--- src/rtl/button_press_decoder.sv ---
// Turns the debounced active-low button level into single-cycle press, short,
// long, repeat and release events. After reset it ignores the button until it sees a release.
module button_press_decoder #(
  parameter int LONG_TIME   = 50_000_000,
  parameter int REPEAT_TIME = 10_000_000,
  parameter bit REPEAT_EN   = 1'b1,
  parameter int CNT_W       = 27
) (
  input  logic clk,
  input  logic reset_n,
  input  logic button_n,
  output logic pressed,
  output logic press_evt,
  output logic short_press,
  output logic long_press,
  output logic repeat_evt,
  output logic release_evt
);

  localparam logic [1:0] ST_WAIT_REL = 2'd0;
  localparam logic [1:0] ST_IDLE     = 2'd1;
  localparam logic [1:0] ST_PRESSED  = 2'd2;
  localparam logic [1:0] ST_LONG     = 2'd3;

  localparam logic [CNT_W-1:0] LONG_LAST = CNT_W'(LONG_TIME - 1);
  localparam logic [CNT_W-1:0] REP_LAST  = CNT_W'(REPEAT_TIME - 1);
  localparam logic [CNT_W-1:0] CNT_ONE   = CNT_W'(1);

  logic [1:0]       state_r;
  logic [1:0]       state_s;
  logic [CNT_W-1:0] cnt_r;
  logic [CNT_W-1:0] cnt_s;
  logic             pressed_s;
  logic             press_evt_s;
  logic             short_press_s;
  logic             long_press_s;
  logic             repeat_evt_s;
  logic             release_evt_s;

  // Next-state, hold counter and event decode; a release outranks timer expiry.
  always_comb begin
    state_s       = state_r;
    cnt_s         = cnt_r;
    pressed_s     = pressed;
    press_evt_s   = 1'b0;
    short_press_s = 1'b0;
    long_press_s  = 1'b0;
    repeat_evt_s  = 1'b0;
    release_evt_s = 1'b0;
    case (state_r)
      ST_WAIT_REL: begin
        pressed_s = 1'b0;
        if (button_n) begin
          state_s = ST_IDLE;
        end else begin
          state_s = ST_WAIT_REL;
        end
      end
      ST_IDLE: begin
        if (!button_n) begin
          state_s     = ST_PRESSED;
          cnt_s       = '0;
          pressed_s   = 1'b1;
          press_evt_s = 1'b1;
        end else begin
          state_s   = ST_IDLE;
          pressed_s = 1'b0;
        end
      end
      ST_PRESSED: begin
        if (button_n) begin
          state_s       = ST_IDLE;
          pressed_s     = 1'b0;
          short_press_s = 1'b1;
          release_evt_s = 1'b1;
        end else if (cnt_r == LONG_LAST) begin
          state_s      = ST_LONG;
          long_press_s = 1'b1;
          cnt_s        = '0;
        end else begin
          cnt_s = cnt_r + CNT_ONE;
        end
      end
      ST_LONG: begin
        if (button_n) begin
          state_s       = ST_IDLE;
          pressed_s     = 1'b0;
          release_evt_s = 1'b1;
        end else if (cnt_r == REP_LAST) begin
          // Without repeats the counter parks here instead of wrapping.
          if (REPEAT_EN) begin
            repeat_evt_s = 1'b1;
            cnt_s        = '0;
          end else begin
            cnt_s = cnt_r;
          end
        end else begin
          cnt_s = cnt_r + CNT_ONE;
        end
      end
      default: begin
        state_s   = ST_WAIT_REL;
        cnt_s     = '0;
        pressed_s = 1'b0;
      end
    endcase
  end

  // State, counter and registered outputs.
  always_ff @(posedge clk or negedge reset_n) begin
    if (!reset_n) begin
      state_r     <= ST_WAIT_REL;
      cnt_r       <= '0;
      pressed     <= 1'b0;
      press_evt   <= 1'b0;
      short_press <= 1'b0;
      long_press  <= 1'b0;
      repeat_evt  <= 1'b0;
      release_evt <= 1'b0;
    end else begin
      state_r     <= state_s;
      cnt_r       <= cnt_s;
      pressed     <= pressed_s;
      press_evt   <= press_evt_s;
      short_press <= short_press_s;
      long_press  <= long_press_s;
      repeat_evt  <= repeat_evt_s;
      release_evt <= release_evt_s;
    end
  end

endmodule

--- config.mk ---
export PLATFORM = ihp-sg13g2
export DESIGN_NAME = button_press_decoder
export DESIGN_NICKNAME = d
export VERILOG_FILES = /design/src/rtl/button_press_decoder.sv
export SDC_FILE = /design/constraint.sdc
export NUM_CORES = 1
export LEC_CHECK = 0
export BUFFER_PORTS_ARGS = -buffer_cell sg13g2_buf_4
export CORE_ASPECT_RATIO = 0.5
export CORE_MARGIN = 22
export CORE_UTILIZATION = 45
export CTS_BUF_LIST = sg13g2_buf_8
export DETAILED_ROUTE_END_ITERATION = 10
export PLACE_DENSITY = 0.73
export SLEW_MARGIN = 15
export SYNTH_ARGS = -nofsm -noshare
export SYNTH_HDL_FRONTEND = slang
export SYNTH_SLANG_ARGS = --single-unit
--- constraint.sdc ---
create_clock -name clk -period 1.77 [get_ports clk]
set_input_delay 0.531 -clock clk [delete_from_list [all_inputs] [get_ports clk]]
set_output_delay 0.531 -clock clk [all_outputs]
set_load 0.005 [all_outputs]
==> flow_results.org, run 1 <==
** Drt
- Overall via count from detail_route :: 1820
- The detailed router finished its first iteration with 198 violations.
- Post-route Metal2 wirelength :: 2940 µm
- After detailed routing, the Metal4 layer carries 339 µm of wire.
- Drc violations :: 0
- Dividing the detail-routed via count by the number of cells gives 7.17.
- After detailed routing, the average wire length per cell comes to 25.2 µm.
- Wire length reported by the detailed router :: 6390 µm
- Antenna-violating nets left :: 0
- Summed over all nets, wire length on Metal3 after detailed routing comes to 3070 µm.
- The first detailed-routing pass took 5 iterations.
- Top routing layer in use :: Metal5

** Worst setup path
- Slowest-stage cell, CP :: sg13g2_nand4_1
- Combined buffer and inverter count along the critical path :: 2
- Maximum fanout along the worst path :: 8
- Crit path DAT :: 1690 ps
- STA classifies the critical path startpoint as a register.
- The cell family contributing the most delay on the critical path is simple AND/OR/NAND/NOR gates.
- Required time at the worst-slack endpoint :: 1820 ps
- In this design, the critical path's most frequently occurring cell is sg13g2_buf_1.
- CP endpoint kind :: register
- Critical-path cell list :: nand4_1 -> nor4_2 -> buf_1 -> buf_1 -> and4_1 -> nand3_1 -> mux2_1
- The worst setup path is of the register to register kind.
- Delay of the slowest cell on the worst path :: 250 ps

** Clock network
- Quantity of gates resized following cts :: 0
- Number of clock buffers inserted by TritonCTS :: 9
- TritonCTS built the clock tree.
- The clock net in this run drives a total of 35 sinks.
- Post-CTS timing repair inserted 0 buffers for setup.
- Register clock-pin slew on the reported worst setup and hold paths :: 30 ps
- For the worst-skew pair, the clock arrives at the later sink with an insertion delay of 170 ps.
- The H-tree was split into 3 levels.
- Master cell of the clock root buffer :: sg13g2_buf_8
- In this run, post-CTS hold repair placed 0 buffers.
- The clock passes through at most 2 buffers.

** GRT
- The via count of the first global-routing pass is 1763.
- After global routing the overflow that remains totals 0.
- Entering global routing, the biggest net connects 9 pins.
- Initial antenna violation count :: 0
- The first global-routing pass estimated 10800 µm of wire.
- Global-route usage over all layers :: 5.35%

** Synthesis
- The mapped netlist covers 3470 µm².
- In the synthesized netlist the dominant register cell turns out to be sg13g2_dfrbpq_1.
- FF+latch count, synth :: 35
- Syn Area/Cell :: 15.9 µm²
- Number of unique standard cell types used by synthesis :: 26
- For this run, the number of Yosys warnings is 1.
- Number of instances in the synthesized netlist :: 218
- Sequential cells were found to cover 49.5% of the synthesized design area.
- Synthesized Nets :: 221

** Die
- Across the placement rows, the number of tap cells is 0.
- The floorplan step set the die height to 106 µm.
- Number of I/O pins :: 9
- The floorplan step defined a die boundary enclosing 17800 µm².
- Measured along the x axis, the die boundary spans 168 µm.
- Area of the core region :: 7490 µm²
- Number of core rows :: 16
- Effective utilization at floorplan :: 46.3%

** Pwr
- For this design the ratio of total power to cell area is 489 nW/µm².
- Max IR drop VDD :: 4.54 mV
- LEAKAGE :: 244 nW

** STA
- The final critical path takes up 92.7% of the cycle.
- In this run the tightest slew margin relative to its limit is 85.5%.
- Setup repair after global routing missed its margin :: no
- Count of pins over their slew limit :: 0
- The max-fanout violation count was 0.
- Hold timing on the final database bottoms out at a slack of 320 ps.
- Final Critical Period :: 1640 ps
- Total Negative Setup Slacks :: 0 ps
- Setup violations remaining at the end of the flow were counted as 0.
- For the pin with the worst max-slew slack, the measured transition is 365 ps.
- Fin. Hold Viols :: 0
- Clock skew :: 4.14 ps
- Upper clock frequency limit :: 0.610 GHz

** Final layout
- The finished cells cover 3920 µm².
- Core occupancy in the finished layout :: 52.4%
- The repair_antennas step left the layout with diodes totalling 0.
- Area of the multi-input gates :: 1620 µm²
- Flip-flop and latch area :: 1710 µm²
- Share of cells above drive strength 1 :: 7.48%
- Leaving out fill and tap cells, the most frequent cell in the layout is sg13g2_dfrbpq_1.
- Fill cells :: 408
- Relative to the synthesized area, the layout overhead comes to 13.2%.
- The top cell types in the final layout, fill and taps aside, are sg13g2_dfrbpq_1, sg13g2_nor2_1, sg13g2_nand3_1, sg13g2_buf_1.
- Number of nets in the layout :: 254

** Min path
- Min-delay worst type :: register to register

** Placement
- Cell Area, Placed :: 3690 µm²
- Port Buf Inserts :: 8
- Final weighted congestion in routability-driven placement :: 0.479
- Once detailed placement completed, the half-perimeter wirelength came to 4850 µm.

** Status
- The flow ran to the end, and the final reports show no timing, DRC or antenna violations.

** Run
- Max-Cap Viols :: 0
-- flip-flops by register name (all words and copies together) (netlist names) --
name,flops
pressed,1
release_evt,1
repeat_evt,1
cnt_r,27
long_press,1
press_evt,1
short_press,1
state_r,2
-- area by class of cell --
type / count / share of cell area [%]
sequential: 35 / 43.7
inverter: 15 / 2.08
multi-input combinational: 161 / 41.3
clock inverter: 5 / 0.693
timing repair buffer: 29 / 6.84
clock buffer: 9 / 5.41
-- worst paths after layout --
path / start / end / slack (ps) / depth (start not counted)
worst max register to register: cnt_r[1] / cnt_r[26] / 130 / 7
worst min-delay path: pressed / pressed / 320 / 1
min in group asynchronous: reset_n / cnt_r[15] / 580 / 1
worst max-delay path: cnt_r[1] / cnt_r[26] / 130 / 7
worst min register to register: pressed / pressed / 320 / 1
max in group asynchronous: reset_n / cnt_r[10] / 790 / 3
-- metal layers --
layer	global-route usage, %	vias up
Metal1	-	879
Metal2	13.5	834
Metal3	8.52	99
Metal4	0.0798	8
Metal5	0	-
-- synthesized netlist by cell type, types with 3 or more instances --
library cell | instances | area (µm²)
sg13g2_buf_1 | 7 | 50.8
sg13g2_dfrbpq_1 | 35 | 1710
sg13g2_a221oi_1 | 3 | 43.5
sg13g2_and4_1 | 4 | 58.1
sg13g2_nand3_1 | 21 | 191
sg13g2_xor2_1 | 6 | 87.1
sg13g2_nand4_1 | 20 | 218
sg13g2_inv_1 | 15 | 81.6
sg13g2_nand2_1 | 14 | 102
sg13g2_and2_1 | 7 | 63.5
sg13g2_or2_1 | 4 | 36.3
sg13g2_xnor2_1 | 3 | 43.5
sg13g2_nand2b_1 | 6 | 54.4
sg13g2_o21ai_1 | 7 | 63.5
sg13g2_a21o_1 | 3 | 38.1
sg13g2_nor3_1 | 8 | 72.6
sg13g2_nor4_1 | 8 | 87.1
sg13g2_nor2_1 | 22 | 160
sg13g2_nor2b_1 | 4 | 36.3
sg13g2_a22oi_1 | 4 | 43.4
sg13g2_a21oi_1 | 7 | 63.5
-- power by group --
group | switching, mW | total, mW | internal [mW]
clock | 0.225 | 0.606 | 0.381
sequential | 0.0449 | 1.19 | 1.15
combinational | 0.0684 | 0.121 | 0.0529
-- metrics by stage --
stage	total power [mW]	cells	setup slack, ps
after detailed placement	1.32	240	170
after CTS	1.92	254	163
after floorplan	1.26	218	252
final	1.92	254	130
after global placement	1.31	240	259
after global routing	1.98	254	33.0
-- logic make-up after synthesis --
logic type | Yosys count | synth area share (%)
compound gates | 24 | 7.27
buf+inv | 22 | 3.82
xor+xnor | 9 | 3.77
simple gates | 126 | 34.6
flops | 35 | 49.5
mux | 2 | 1.05
Note: power is estimated with default switching activity, not from simulation.
==> run 2: changes to the inputs <==
- CORE_ASPECT_RATIO: 0.5 -> default
- CORE_UTILIZATION: 45 -> 62
- PLACE_DENSITY: 0.73 -> 0.93
==> run 2 against run 1 <==
Core utilization grew 21 points. Sequential cell count is the same. Count of clock-buffer cells in the layout is the same. Global-route usage grew 1.1 points. Clock power shrank 2%. Critical endpoint unchanged. Design area shrank 0.28%. Non-clock buffer count shrank 2. Largest cell class unchanged. Register-to-register slack gained 20 ps. Wire length shrank 5.1%. Sequential power is essentially flat. Clock skew shrank 1.1 ps. Total power shrank 0.92%.
==> flow_results.org, run 2 (synthesized netlist as in run 1, its figures left out) <==
** Final layout
- Leaving out fill and tap cells, the most frequent cell in the layout is sg13g2_dfrbpq_1.
- Leading cell types in the layout, fill and taps excluded :: sg13g2_dfrbpq_1, sg13g2_nor2_1, sg13g2_nand3_1, sg13g2_inv_1, sg13g2_nand4_1
- In the final layout, the share of cells above drive strength 1 is 8.33%.
- Fill cells :: 236
- Area of the multi-input gates :: 1620 µm²
- Relative to the synthesized area, the layout overhead comes to 12.9%.
- The register with the most flip-flops in the layout has 27 of them.
- Number of nets in the layout :: 252
- In the final layout, the registers with the most flip-flops are cnt_r: 27 flops, state_r: 2 flops.
- The number of antenna diodes in the final layout is 0.
- Across the whole layout, storage elements account for 1710 µm².
- Top register by number of flip-flops :: cnt_r
- Excluding fillers, the count of instances in the completed layout stands at 252.

** STA
- Final critical-path setup slack :: 145 ps
- The max-slew violation count is 0.
- Fin. Hold Viols :: 0
- Final cycle utilization of the critical path :: 91.8%
- Total Negative Setup Slacks :: 0 ps
- Number of max-fanout violations in the final report :: 0
- For the pin with the worst max-slew slack, the measured transition is 354 ps.
- Hold WS :: 311 ps
- Static timing analysis puts the maximum clock frequency at 0.615 GHz.
- Clock skew :: 3.05 ps
- Final Critical Period :: 1620 ps
- Setup repair after global routing missed its margin :: no
- Setup violations remaining at the end of the flow were counted as 0.
- Slew headroom :: 85.9%

** Die
- Number of I/O pins :: 9
- Number of core rows :: 19
- The region available for standard cell placement spans 5340 µm².
- For this configuration, the core starts out at a cell density of 64.9%.
- Die X-Extent :: 119 µm
- Die outline area :: 14100 µm²
- The die is 119 µm tall.
- Well-Tap Cells :: 0

** Worst setup path
- Worst Path Class, Setup :: register to register
- The slowest stage of the critical path belongs to the cell sg13g2_nor4_2.
- The largest single stage delay on the critical path is 370 ps.
- The critical path goes through nand4_1 -> nor4_2 -> buf_2 -> and4_1 -> nand3_1 -> mux2_1.
- Of all nets on the critical path, the largest fanout is 8.
- Crit path DAT :: 1680 ps
- CP endpoint kind :: register
- Required time at the worst-slack endpoint :: 1820 ps
- Sort of element at the start of the critical path :: register

** GRT
- Entering global routing, the biggest net connects 9 pins.
- The initial antenna violation count was 0.
- GR Metal3 Demand/Resource :: 9.61%
- Wire length of the first global-routing pass :: 10100 µm
- Residual overflow from global routing :: 0
- Global routing used 0.407% of the available Metal4 tracks.
- Busiest metal layer after global routing :: Metal2
- Global-route usage over all layers :: 6.49%
- GR Metal2 Demand/Resource :: 16.9%
- The via count of the first global-routing pass is 1698.

** Pwr
- IR analysis of the VDD net gives a maximum drop of 6.78 mV.
- Sw Pwr :: 0.321 mW
- Gate power share :: 6.2%
- Int Power :: 1.58 mW
- Power density over cell area :: 486 nW/µm²
- In this run switching power makes up 16.9% of total power.
- Per report_power, the sequential group accounts for 62.7% of the total.
- Clock Power Share :: 31.1%
- LEAKAGE :: 111 nW

** Min path
- The path class of the tightest hold or removal check is register to register.

** Placement
- Port Buf Inserts :: 8
- Summed over all nets, the half-perimeter wirelength after detailed placement is 4640 µm.
- Setup slack at placement :: 193 ps
- The congestion estimate from routability-driven global placement came to 0.464.
- Including well taps, the total number of placed cells is 238.

** Clock network
- TritonCTS built the clock tree.
- The clock net in this run drives a total of 35 sinks.
- Clk Latency, worst-skew pair :: 170 ps
- In this run the number of H-tree levels came out at 3.
- No sink is reached through more buffers than the 2 on the longest clock path.
- Post-CTS setup buffer count :: 0
- Total of hold buffers inserted after clock tree synthesis :: 0
- Master cell of the clock root buffer :: sg13g2_buf_8
- After clock tree synthesis, the clock-pin slew on the worst setup and hold paths is 30 ps.
- Once the clock tree was built, the resizer swapped 0 gates to a different size.
- Number of clock buffers inserted by TritonCTS :: 9

** Drt
- Wire length reported by the detailed router :: 6070 µm
- In this run the remaining antenna-violating nets after routing total 0.
- Mean number of vias per cell :: 6.98
- Overall via count from detail_route :: 1759
- Wirelength per Cell :: 24.1 µm
- After detailed routing, the number of remaining DRC violations is 0.
- Number of detailed-route iterations in the first pass :: 4
- The detailed router finished its first iteration with 126 violations.

** Run
- Max-Cap Viols :: 0

** Status
- Result of the run :: finished clean
run 2: cell types whose count changed in the layout (fill, tap and decap cells not counted), sizes merged:
cell / delta
buf: -2
run 2: path summary, 6_finish.rpt:
kind | start | end | slack, ps | depth (start not counted)
worst min-delay path | pressed | pressed | 310 | 1
worst max-delay path | cnt_r[0] | cnt_r[26] | 150 | 6
worst max register to register | cnt_r[0] | cnt_r[26] | 150 | 6
worst min register to register | pressed | pressed | 310 | 1
min in group asynchronous | reset_n | cnt_r[2] | 570 | 1
max in group asynchronous | reset_n | cnt_r[23] | 740 | 3
run 2: through the flow:
step | utilization [%] | power, mW | cell area, µm²
after floorplan | - | 1.26 | 3470
after global placement | 68.8 | 1.31 | 3670
after detailed placement | 68.8 | 1.32 | 3670
after CTS | 73.2 | 1.91 | 3910
after global routing | 73.2 | 1.96 | 3910
final | 73.2 | 1.90 | 3910
run 2: power groups by stage:
stage,Combinational [mW],Clock [mW],Sequential (mW)
4_1_cts,0.118,0.599,1.19
3_5_place_dp,0.117,0,1.20
6_report,0.117,0.592,1.19
5_1_grt,0.133,0.632,1.20
3_3_place_gp,0.114,0,1.20
2_1_floorplan,0.0759,0,1.19
run 2: final cells by class:
cell class	instances	share of cell area, %
sequential	35	43.8
multi-input combinational	161	41.4
timing repair buffer	27	6.58
clock buffer	9	5.42
inverter	15	2.09
clock inverter	5	0.695
run 2: critical path: cells and delay by family, from the launching register on:
family	cells	cell delay [ps]
simple gates	4	900
buf+inv	1	210
flops	1	240
mux	1	160
run 2: per-layer routing:
layer | up-vias | routed length, µm
Metal2 | 784 | 2920
Metal3 | 88 | 2660
Metal1 | 883 | -
Metal4 | 4 | 459
Metal5 | - | 24
==> run 3: changes to the inputs <==
- SETUP_SLACK_MARGIN: default -> 0.4
==> run 3 against run 2 <==
Core utilization rose by 2.8 points. Register-to-register slack better by 270 ps. Maximum frequency is 20% higher. Count of clock-buffer cells in the layout did not move. Clock power hardly changed. Wire length grew 17%. Clock skew is essentially flat. Sequential power about the same. Sequential cell count stayed put. Critical path type unchanged. Largest cell class unchanged. Largest power group unchanged.
==> flow_results.org, run 3 (synthesized netlist as in run 1, its figures left out) <==
** Final layout
- Number of flip-flops under the largest register name :: 27
- The library cell used most frequently in the layout, excluding fill and tap cells, is sg13g2_dfrbpq_1.
- The net count of the finished layout is 262.
- Cells with a size suffix above 1 make up 16.0% of the layout.
- Synthesis-to-layout area growth :: 17.2%
- Leading cell types in the layout, fill and taps excluded :: sg13g2_dfrbpq_1, sg13g2_nand3_1, sg13g2_nand4_1, sg13g2_nor2_1, sg13g2_inv_1
- The number of antenna diodes in the final layout is 0.
- Ranked by flip-flop count, first place goes to cnt_r.
- The finished layout holds 262 standard cells, fillers aside.
- Cells fill 76.1% of the core in the end.
- Once layout is done, the placed cells without fillers occupy 4060 µm².
- The largest registers in the layout are cnt_r: 27 flops, state_r: 2 flops.

** Drt
- After detailed routing, the number of remaining DRC violations is 0.
- In this run, the number of DRC markers left after iteration 0 of detailed routing was 231.
- Length of routed Metal4 wiring :: 808 µm
- For this block, the routed nets add up to 7070 µm of wire.
- Overall via count from detail_route :: 1890
- Wirelength per Cell :: 27.0 µm
- For this block, wires on Metal2 add up to 3330 µm.
- Using the TritonRoute via totals, the vias-per-cell ratio works out to 7.21.
- Total Metal3 wirelength after detailed routing :: 2860 µm
- Antenna-violating nets left :: 0
- Number of detailed-route iterations in the first pass :: 4

** Clock network
- CTS built an H-tree with a depth of 3.
- Register clock-pin slew on the reported worst setup and hold paths :: 30 ps
- TritonCTS built the clock tree.
- Clock tree synthesis inserted a total of 9 buffers.
- The clock passes through at most 2 buffers.
- Clock tree synthesis selected as its root buffer the cell sg13g2_buf_8.
- For this design, the CTS-stage hold fixing added 0 buffers.
- Clock tree synthesis found a total of 35 sinks.
- At the later pin of the worst-skew pair, clock insertion delay measures 170 ps.

** Min path
- Min-delay worst type :: register to register

** GRT
- Global-route usage over all layers :: 7.02%
- The total overflow left after global routing is 0.
- Entering global routing, the biggest net connects 9 pins.
- The initial antenna violation count is 0.
- Wire length of the first global-routing pass :: 11000 µm
- Via count of the first global-routing pass :: 1767

** Placement
- Port Buf Inserts :: 8
- After detailed placement, the total cell area comes to 3690 µm².
- Setup slack at placement :: 191 ps
- Including well taps, the total number of placed cells is 239.
- The congestion estimate from routability-driven global placement came to 0.468.
- Hpwl dp :: 4800 µm

** Die
- Measured along the x axis, the die boundary spans 119 µm.
- Effective utilization at floorplan :: 64.9%
- Number of core rows :: 19
- Die outline area :: 14100 µm²
- The floorplan step set the die height to 119 µm.
- The total area inside the core boundary comes to 5340 µm².
- 9 I/O pins were placed.
- Well-Tap Cells :: 0

** STA
- Count of pins over their slew limit :: 0
- The max-fanout violation count came to 0.
- The smallest clock period supported by the final layout is computed as 1360 ps.
- Final critical-path setup slack :: 411 ps
- At the pin with the least slew margin, the transition time is 407 ps.
- Derived from the worst setup path, the maximum achievable clock frequency is 0.736 GHz.
- The count of final hold-check violations is 0.
- Across all hold checks on the routed design, the worst slack comes to 313 ps.
- Setup repair after global routing could not meet its margin everywhere.
- Setup violations remaining at the end of the flow were counted as 0.
- Final cycle utilization of the critical path :: 76.8%
- For the final database, setup skew stands at 2.95 ps.
- Adding up every negative setup slack in the final design gives 0 ps.
- Slew headroom :: 83.8%

** Worst setup path
- Maximum fanout along the worst path :: 6
- Crit path DAT :: 1410 ps
- Required time at the worst-slack endpoint :: 1820 ps
- The worst setup path is captured at a register.
- Worst Path Class, Setup :: register to register
- Sort of element at the start of the critical path :: register

** Status
- The run finished with clean final reports.

** Run
- Max-cap violations in this run came to 0.

** Pwr
- The analysis attributes to cell leakage a power of 107 nW.
- Power spread over the standard cell area amounts to 473 nW/µm².
- Tot Pwr :: 1.92 mW
- Max IR drop VDD :: 3.89 mV
-- run 3: cell types whose count changed in the layout (fill, tap and decap cells not counted), moves of 2 or more --
cell / previous run / this run
sg13g2_buf_2: 2 / 9
sg13g2_dfrbpq_1: 35 / 30
sg13g2_dfrbpq_2: 0 / 5
sg13g2_buf_4: 8 / 10
sg13g2_nor2_1: 22 / 20
sg13g2_nor2_2: 0 / 2
sg13g2_nor4_1: 8 / 6
sg13g2_nor4_2: 2 / 4
-- run 3: path summary, 6_finish.rpt --
path,startpoint,to,slack (ps),depth (start not counted)
worst max-delay path,cnt_r[7],cnt_r[15],410,6
worst min-delay path,cnt_r[0],cnt_r[0],310,1
worst max register to register,cnt_r[7],cnt_r[15],410,6
worst min register to register,cnt_r[0],cnt_r[0],310,1
max in group asynchronous,reset_n,cnt_r[26],900,2
min in group asynchronous,reset_n,cnt_r[10],570,1
-- run 3: layout make-up --
cell class,count,area (µm²)
Sequential cell,35,1720
Multi-Input combinational cell,161,1660
Fill cell,215,1280
Timing Repair Buffer,37,357
Clock buffer,9,212
Inverter,15,87.1
Clock inverter,5,27.2
-- run 3: routing by layer --
metal	up-vias	GRT usage, %	part of all wire, %
Metal1	902	-	-
Metal2	849	18.9	47
Metal3	130	10.3	40
Metal4	9	0	11
Metal5	-	0	1.1
-- run 3: worst max-delay path, cell delays in order, from the launching register on --
cell and delay, ps:
sg13g2_dfrbpq_1 250, sg13g2_nand4_1 170, sg13g2_buf_4 120, sg13g2_nor4_1 350, sg13g2_nor3_1 130, sg13g2_a221oi_1 120
sg13g2_nand3_1 100
-- run 3: what timing repair did --
item,in CTS,in global routing
setup buffers,4,5
setup endpoints to repair,15,21
resized for setup,4,14
cloned,0,0
pin swaps,3,5
-- run 3: report_power, final --
group / switching, mW / internal [mW]
Sequential: 0.0491 / 1.15
Combinational: 0.0692 / 0.0546
Clock: 0.215 / 0.381
